**src/rtl/messenger_pkg.sv**
```systemverilog
// Shared types and helpers for the messenger request queue.
// Pure declarations: no logic, no latency, no flow control.
package messenger_pkg;

  typedef enum logic {ARB_FIXED, ARB_RR} arb_mode_t;

  typedef enum logic {IDLE, HOLD} out_state_t;

  // Index width that never collapses to zero bits.
  function automatic int clog2_min1(input int n);
    return (n <= 2) ? 1 : $clog2(n);
  endfunction

endpackage

```
**src/rtl/msg_fifo.sv**
```systemverilog
// Register-based per-channel message FIFO; head visible combinationally, count/full registered.
// Push while full is ignored (caller reports overflow); flush empties it and beats push/pop.
module msg_fifo #(
  parameter int W     = 64,
  parameter int DEPTH = 4
) (
  input  logic                   CLK,
  input  logic                   RESET,
  input  logic                   push,
  input  logic                   pop,
  input  logic                   flush,
  input  logic [W-1:0]           din,
  output logic [W-1:0]           dout,
  output logic [$clog2(DEPTH):0] count,
  output logic                   full
);

  localparam int AW = $clog2(DEPTH);
  localparam logic [AW:0]   CNT_ONE  = (AW+1)'(1);
  localparam logic [AW:0]   CNT_FULL = (AW+1)'(DEPTH);
  localparam logic [AW-1:0] PTR_ONE  = AW'(1);

  logic [W-1:0]  mem [DEPTH];
  logic [AW-1:0] rd_ptr;
  logic [AW-1:0] wr_ptr;
  logic          do_push;
  logic          do_pop;

  assign full    = (count == CNT_FULL);
  assign dout    = mem[rd_ptr];
  assign do_push = push & ~full & ~flush;
  assign do_pop  = pop & (count != '0) & ~flush;

  always_ff @(posedge CLK or posedge RESET) begin
    if (RESET) begin
      rd_ptr <= '0;
      wr_ptr <= '0;
      count  <= '0;
      for (int i = 0; i < DEPTH; i++) mem[i] <= '0;
    end else if (flush) begin
      rd_ptr <= '0;
      wr_ptr <= '0;
      count  <= '0;
    end else begin
      if (do_push) begin
        mem[wr_ptr] <= din;
        wr_ptr      <= wr_ptr + PTR_ONE;
      end
      if (do_pop) rd_ptr <= rd_ptr + PTR_ONE;
      case ({do_push, do_pop})
        2'b10:   count <= count + CNT_ONE;
        2'b01:   count <= count - CNT_ONE;
        default: count <= count;
      endcase
    end
  end

endmodule

```
**src/rtl/messenger_queue.sv**
```systemverilog
// N-channel message request queue with a single presented output (grant registered: push->OUT_VLD in 2 cycles).
// Per-channel IN_RDY from FIFO fill; output held until OUT_POP or a flush of the presented channel.
module messenger_queue
  import messenger_pkg::*;
#(
  parameter int        NCH   = 6,
  parameter int        W     = 64,
  parameter int        DEPTH = 4,
  parameter arb_mode_t MODE  = ARB_FIXED
) (
  input  logic                        CLK,
  input  logic                        RESET,
  input  logic [NCH-1:0]              IN_VLD,
  input  logic [NCH*W-1:0]            IN_DATA,
  output logic [NCH-1:0]              IN_RDY,
  input  logic [NCH-1:0]              MASK,
  input  logic [NCH-1:0]              FLUSH,
  output logic                        OUT_VLD,
  output logic [clog2_min1(NCH)-1:0]  OUT_CH,
  output logic [W-1:0]                OUT_DATA,
  input  logic                        OUT_POP,
  output logic [NCH-1:0]              PEND,
  output logic [NCH-1:0]              OVF,
  input  logic [NCH-1:0]              OVF_CLR
);

  localparam int CW = clog2_min1(NCH);
  localparam int NW = $clog2(DEPTH) + 1;

  logic [NW-1:0]  cnt  [NCH];
  logic [W-1:0]   head [NCH];
  logic [NCH-1:0] full;
  logic [NCH-1:0] push_v;
  logic [NCH-1:0] pop_v;
  logic [NCH-1:0] pend;
  logic [NCH-1:0] ovf_q;

  out_state_t     state, state_nxt;
  logic [CW-1:0]  out_ch_q;
  logic [W-1:0]   out_data_q;
  logic [CW-1:0]  rr_ptr;
  logic           grant_vld;
  logic [CW-1:0]  grant_ch;

  assign IN_RDY = ~full;
  assign push_v = IN_VLD & IN_RDY;

  for (genvar g = 0; g < NCH; g++) begin : g_ch
    msg_fifo #(.W(W), .DEPTH(DEPTH)) u_fifo (
      .CLK   (CLK),
      .RESET (RESET),
      .push  (push_v[g]),
      .pop   (pop_v[g]),
      .flush (FLUSH[g]),
      .din   (IN_DATA[g*W +: W]),
      .dout  (head[g]),
      .count (cnt[g]),
      .full  (full[g])
    );
    assign pend[g] = (cnt[g] != '0);
  end

  // Clear wins over a same-cycle overflow set.
  always_ff @(posedge CLK or posedge RESET) begin
    if (RESET) ovf_q <= '0;
    else       ovf_q <= (ovf_q | (IN_VLD & ~IN_RDY)) & ~OVF_CLR;
  end

  always_comb begin
    pop_v = '0;
    if (state == HOLD && OUT_POP) pop_v[out_ch_q] = 1'b1;
  end

  always_ff @(posedge CLK or posedge RESET) begin
    if (RESET) begin
      state      <= IDLE;
      out_ch_q   <= '0;
      out_data_q <= '0;
      rr_ptr     <= '0;
    end else begin
      state <= state_nxt;
      if (state == IDLE && grant_vld) begin
        out_ch_q   <= grant_ch;
        out_data_q <= head[grant_ch];
      end
      // A flush of the presented channel leaves the pointer where it was.
      if (MODE == ARB_RR && state == HOLD && OUT_POP && !FLUSH[out_ch_q])
        rr_ptr <= (out_ch_q == CW'(NCH-1)) ? '0 : out_ch_q + CW'(1);
    end
  end

  always_comb begin
    logic [NCH-1:0] elig;
    logic [CW-1:0]  idx;
    state_nxt = state;
    grant_vld = 1'b0;
    grant_ch  = '0;
    idx       = '0;
    // A channel being flushed this cycle must not be presented from stale contents.
    elig      = pend & ~MASK & ~FLUSH;
    case (state)
      IDLE: begin
        for (int k = 0; k < NCH; k++) begin
          idx = (MODE == ARB_RR) ? CW'((int'(rr_ptr) + k) % NCH) : CW'(k);
          if (!grant_vld && elig[idx]) begin
            grant_vld = 1'b1;
            grant_ch  = idx;
          end
        end
        if (grant_vld) state_nxt = HOLD;
      end
      HOLD: begin
        if (FLUSH[out_ch_q] || OUT_POP) state_nxt = IDLE;
      end
      default: state_nxt = IDLE;
    endcase
  end

  always_comb begin
    OUT_VLD  = (state == HOLD);
    OUT_CH   = out_ch_q;
    OUT_DATA = out_data_q;
    PEND     = pend;
    OVF      = ovf_q;
  end

endmodule
```
**config.mk**
```make
export PLATFORM = asap7
export DESIGN_NAME = messenger_queue
export DESIGN_NICKNAME = d
export VERILOG_FILES = /design/src/rtl/messenger_pkg.sv /design/src/rtl/msg_fifo.sv /design/src/rtl/messenger_queue.sv
export SDC_FILE = /design/constraint.sdc
export NUM_CORES = 2
export LEC_CHECK = 0
export ABC_AREA = 1
export BUFFER_PORTS_ARGS = -buffer_cell BUFx4_ASAP7_75t_R
export CAP_MARGIN = 10
export CORE_MARGIN = 1
export CORE_UTILIZATION = 45
export CORNER = WC
export CTS_BUF_LIST = BUFx2_ASAP7_75t_R BUFx4_ASAP7_75t_R BUFx8_ASAP7_75t_R
export DETAILED_ROUTE_END_ITERATION = 8
export HOLD_SLACK_MARGIN = 8.0
export SKIP_LAST_GASP = 1
export SYNTH_ARGS = -nofsm -noshare
export SYNTH_HDL_FRONTEND = slang
export SYNTH_SLANG_ARGS = --single-unit
```
**constraint.sdc**
```tcl
# times in ps, capacitances in fF
create_clock -name CLK -period 10970 [get_ports CLK]
set_clock_uncertainty 10 [all_clocks]
set_input_delay 548.5 -clock CLK [delete_from_list [all_inputs] [get_ports CLK]]
set_output_delay 548.5 -clock CLK [all_outputs]
set_load 10 [all_outputs]
```
==> Yosys cells after proc, flatten, opt, wreduce, memory -nomap -nowiden <==
Index checks and enable logic that the tools add are counted.
{ "op_classes": {"n_addsub": 24, "multipliers": 0, "n_div": 0, "order_cmp": 21, "n_eq_ne": 18, "n_shift": 0, "muxes": 102, "n_bitwise": 61, "reduce_logical": 50} }
{ "ops": {"columns": ["cell", "count"], "rows": [
  ["$bwmux 256", 6],
  ["$mux 64", 20],
  ["$bmux 64 s2", 6],
  ["$demux 64 s2", 6],
  ["$bmux 64 s3", 1],
  ["$mux 2", 24],
  ["$ge 3x3->1 const B", 12],
  ["$not 2->3", 12],
  ["$pmux 3 s2", 6],
  ["$reduce_bool 3->1", 12],
  ["$mux 3", 11],
  ["$and 6x6->6", 5],
  ["$not 6->6", 5],
  ["$add 2x1->2 const B", 12],
  ["$and 1x1->1", 24],
  ["$reduce_bool 2->1", 12],
  ["$add 3x1->3 const B", 6],
  ["$eq 3x3->1 const B", 6],
  ["$lt 3x1->1 const B", 6],
  ["$mux 1", 18],
  ["$sub 3x1->3 const B", 6],
  ["$logic_and 1x1->1", 14],
  ["$not 1->1", 13],
  ["$eq 2x1->1 const B", 6],
  ["13 further kinds", 27]
]} }
{ "word_totals": {"reg_bits": 1652, "latch_bits": 0, "ramBits": 0, "mem_bits_ro": 0, "input_bits": 411, "out_inout_bits": 86, "word_cells": 322, "n_memories": 0} }

==> Longest topological paths before layout <==
{ "logic_depth": {"word_depth": 29, "mapped_depth": 14, "ltp_nobuf": 11} }

==> By module <==
Synthesis repeated with hierarchy kept, for this count alone.
{ "hier_totals": {"cells_unflattened": 8704, "area_unflattened_um2": 1316.938} }
{ "by_module_without_submodules": {"columns": ["module", "n_inst", "cells_each", "area_each_um2", "seq_area_each_um2"], "rows": [
  ["msg_fifo (g_ch[0].u_fifo ...)", 5, 1249, 195.941, 99.698],
  ["msg_fifo (g_ch[5].u_fifo)", 1, 1252, 191.712, 99.698],
  ["messenger_queue", 1, 1207, 145.523, 28.052]
]} }

==> Worst setup path before layout <==
Ideal clock, no wire load.
{ "synth_timing": {"path_type": "input-to-reg", "start": "input FLUSH[1]", "end": "register out_data_q[40], in the netlist OUT_DATA[40]", "setup_time_ps": 38.5, "arrival_ps": 905.1, "t_required_ps": 10921.5, "path_slack_ps": 10016.4, "stages": 14, "path_buffers": 3, "cell_sequence": "BUFx6f -> NOR2x2 -> OAI21x1 -> NAND2x2 -> NOR2x2 -> NAND2x1 -> OAI21x1 -> NAND2x2 -> BUFx6f -> BUFx4f -> NOR2x1 -> NOR2x1 -> OAI21x1 -> AOI21x1"} }
{ "synth_between": {"elab_chain_cells": 25} }
{ "synth_rtl": {"columns": ["item", "line_no", "rtl"], "rows": [
  ["start: declaration", "messenger_queue.sv:17", "input logic [NCH-1:0] FLUSH,"],
  ["$not 6->6 *", "messenger_queue.sv:100", "elig = pend & ~MASK & ~FLUSH;"],
  ["$and 6x6->6 *", "messenger_queue.sv:100", null],
  ["$logic_and 1x1->1 *", "messenger_queue.sv:105", "if (!grant_vld && elig[idx]) begin"],
  ["$mux 1", "messenger_queue.sv:105", null],
  ["$mux 1", "messenger_queue.sv:101", "case (state)"],
  ["$logic_not 1->1", "messenger_queue.sv:105", null],
  ["$logic_and 1x1->1", "messenger_queue.sv:105", null],
  ["$mux 1", "messenger_queue.sv:105", null],
  ["[... 8 more ...]", null, null],
  ["$mux 1", "messenger_queue.sv:101", null],
  ["$logic_not 1->1", "messenger_queue.sv:105", null],
  ["$logic_and 1x1->1", "messenger_queue.sv:105", null],
  ["$mux 3", "messenger_queue.sv:105", null],
  ["$mux 3", "messenger_queue.sv:101", null],
  ["$not 3->4 (not written as such)", "messenger_queue.sv:84", "out_data_q <= head[grant_ch];"],
  ["$bmux 64 s3", "messenger_queue.sv:84", null],
  ["$mux 64 (not written as such) (2 in a row)", "messenger_queue.sv:84", null],
  ["end signal: assignment", "messenger_queue.sv:84", null],
  ["end: declaration", "messenger_queue.sv:40", "logic [W-1:0] out_data_q;"]
]} }
Mark *: on every way between the ends. The rest lies on a longest branch, timed or not. The select of a mux whose other input is x is not followed.
A chain may end at the register's enable or synchronous reset.

==> results.sh <==
export IMPL_outcome="finished clean"
export IMPL_avgSynthCellArea_um2=0.1478
export IMPL_rsz0062_at_grt="no"
export IMPL_fmax_mhz=784.4
export IMPL_dp_hpwl_um=23640
export IMPL_highest_signal_layer="M6"
export IMPL_cp_slowest_stage_delay_ps=145
export IMPL_pre_cts_slack_ps=9586
export IMPL_cts_clk_slew_worst_paths_ps=22
export IMPL_grt_max_degree=87
export IMPL_ys_ff_latch=1652
export IMPL_vias=86794
export IMPL_cpMostUsedCell="BUFx5"
export IMPL_postCtsResizedCells=0
export IMPL_finalSetupTns_ps=0
export IMPL_synth_compound_area_share_pct=24.08
export IMPL_endpoint="g_ch[3].u_fifo.mem[66]$_DFFE_PP0P_"
export IMPL_ant_nets=0
export IMPL_setup_ws_ps=9695
export IMPL_synth_comb_area_leader="compound AO/OA/AOI/OAI gates"
export IMPL_final_layout_size_suffix_gt1_share_pct=14.79
export IMPL_h_tree_depth=4
export IMPL_slew_violations=0
export IMPL_period_minus_slack_ps=1275
export IMPL_clk_path_buf_depth=4
export IMPL_numCtsBuffers=215
export IMPL_fin_nets=10683
export IMPL_powerDensity_mw_per_mm2=427.2
export IMPL_wl_m2_um=12980
export IMPL_end_kind="asynchronous set/reset pin"
export IMPL_arrival_ps=1468
export IMPL_ir_worst_vdd_mv=0.1580
export IMPL_synth_cell_types=34
export IMPL_synth_area_mm2=0.001249
export IMPL_cts_sinks=1652
export IMPL_ys_seq_area_share_pct=50.13
export IMPL_synthToLayoutAreaGrowth_pct=12.39
export IMPL_hold_viol=0
export IMPL_core_area_mm2=0.002758
export IMPL_hp_class="flop to flop"
export IMPL_fp_dieH_um=54.69
export IMPL_setup_violations=0
export IMPL_insertion_delay_ps=188
export IMPL_r2r_slack_ps=10045
export IMPL_synth_fa_ha_area_share_pct=0
export IMPL_root_buffer="BUFx8"
export IMPL_r2r_start="g_ch[3].u_fifo.count[0]$_DFFE_PP0P_"
export IMPL_synthSimpleGateAreaFrac_pct=20.74
export IMPL_initial_core_util_pct=45.30
export IMPL_drtPass1Iterations=4
export IMPL_portBuffers=496
export IMPL_slowest_stage="BUFx3"
export IMPL_grt_pass1_vias=74484
export IMPL_grt_pass1_wl_um=49290
export IMPL_io_pin_count=497
export IMPL_final_cell_mix="DFFASRHQNx1 (1,652), TIEHIx1 (1,652), NOR2x1 (1,566), AO21x1 (1,566), NAND2x1 (1,141)"
export IMPL_tritoncts="built"
export IMPL_cts_setup_buffers=0
export IMPL_required_ps=11164
export IMPL_synthCells=8449
export IMPL_startpoint_type="primary input"
export IMPL_rows=194
export IMPL_drc_errors=0
export IMPL_slew_headroom_pct=3.207
export IMPL_cts_hold_buf=0
export IMPL_finalWirelength_um=34390
export IMPL_path_cells="BUFx4 > INVx4 > BUFx6f > BUFx5 > BUFx5 > BUFx5 > BUFx3"
export IMPL_drtIter0Drc=1943
export IMPL_post_route_period_util_pct=11.62
export IMPL_whs_ps=74.55
export IMPL_post_drt_wl_per_cell_um=3.126
export IMPL_cp_max_fo=74
export IMPL_m3_length_um=15370
export IMPL_via_per_inst=7.889
export IMPL_final_util_pct=50.91
export IMPL_synth_xor_area_share_pct=0.07703
export IMPL_track_usage_pct=13.48
export IMPL_r2r_cells=12
export IMPL_yosys_warnings=1
export IMPL_die_w_um=54.69
export IMPL_cap_viol_max_count=0
export IMPL_dieArea_mm2=0.002991
export IMPL_p_leak_nw=12320
export IMPL_worstMarginPinSlew_ps=309.7
export IMPL_grt_ovfl_total=0
export IMPL_crit_start="RESET"
export IMPL_wl_m4_um=4517
export IMPL_r2r_end="OUT_DATA[50]$_DFFE_PP0P_"
export IMPL_place_congestion=0.5986
export IMPL_diodes=0
export IMPL_path_class="primary input to asynchronous set/reset pin"
## Yosys cell counts
cell | n | share of area, %
DFFASRHQNx1 | 1652 | 50
AOI21x1 | 590 | 5.5
BUFx4f | 29 | 0.27
AO22x1 | 3 | 0.032
OAI22x1 | 3 | 0.035
AO21x1 | 1566 | 11
BUFx2 | 474 | 2.8
INVx3 | 3 | 0.018
AOI22x1 | 1 | 0.012
TIEHIx1 | 1 | 0.0035
NOR2x1 | 1566 | 11
OAI21x1 | 201 | 1.9
BUFx12f | 6 | 0.13
OR3x1 | 81 | 0.57
XOR2x2 | 6 | 0.077
NAND2x1 | 1141 | 8.0
BUFx4 | 3 | 0.025
AND2x2 | 92 | 0.64
INVx2 | 6 | 0.028
INVx1 | 138 | 0.48
BUFx6f | 19 | 0.22
OR2x2 | 11 | 0.077
OA21x2 | 397 | 3.2
BUFx3 | 143 | 1.0
OR4x1 | 1 | 0.0082
NAND3x1 | 1 | 0.013
AND3x4 | 1 | 0.016
AND4x1 | 3 | 0.025
OA211x2 | 1 | 0.0093
AND3x1 | 34 | 0.24
BUFx5 | 2 | 0.019
AO32x1 | 257 | 2.4
NOR2x2 | 3 | 0.035
NAND2x2 | 14 | 0.16
## layer usage
layer,vias up,global-route usage [%]
M7,-,0
M6,0,0
M5,10,3.721
M4,695,5.546
M3,5653,24.67
M2,50109,33.19
M1,30327,-
## critical path, delay by kind of cell
kind / cells / cell delay, ps
buf+inv: 7 / 747
## per-stage QoR
stage	power (mW)	instances	area [um^2]
final	0.5998	11002	1404
after global routing	0.6192	11002	1404
after CTS	0.5999	11001	1403
after detailed placement	0.4772	10638	1349
after global placement	0.4754	10638	1349
after floorplan	0.4562	10100	1321
## worst min path at each step
stage | from | end | depth (start not counted)
2_1_floorplan | OVF[0]$_DFF_PP0_ | OVF[0]$_DFF_PP0_ | 1
3_3_place_gp | OVF[1]$_DFF_PP0_ | OVF[1]$_DFF_PP0_ | 1
3_5_place_dp | OVF[4]$_DFF_PP0_ | OVF[4]$_DFF_PP0_ | 1
4_1_cts | OVF[4]$_DFF_PP0_ | OVF[4]$_DFF_PP0_ | 1
5_1_grt | OVF[0]$_DFF_PP0_ | OVF[0]$_DFF_PP0_ | 1
6_report | OVF[4]$_DFF_PP0_ | OVF[4]$_DFF_PP0_ | 1
## final cells by class
cell class	count	area (um^2)
Sequential cell	1652	626.2
Clock inverter	23	2.070
Tie cell	1652	72.26
Clock buffer	340	52.55
Fill cell	14245	1354
Inverter	147	7.275
Tap cell	584	17.03
Timing Repair Buffer	631	65.52
Multi-Input combinational cell	5973	560.9
## power breakdown
part	internal (mW)	total (mW)	switching [mW]	leakage [nW]
clock network	0.0704	0.123	0.0511	985
logic	0.0992	0.216	0.109	7090
registers	0.215	0.262	0.0426	4250
## cells by family after synthesis
kind of cell           after synthesis
AO/OA/AOI/OAI                     3019
other                                1
AND/OR/NAND/NOR                   2948
buffers and inverters              823
flip-flops                        1652
XOR/XNOR                             6
## sequential cells by signal (all words and copies together), names as in the netlist
register / flops
g_ch.u_fifo.mem: 1536
OUT_DATA: 64
g_ch.u_fifo.count: 18
g_ch.u_fifo.rd_ptr: 12
g_ch.u_fifo.wr_ptr: 12
OVF: 6
OUT_CH: 3
OUT_VLD: 1
Power figures use the tool's default switching activity.
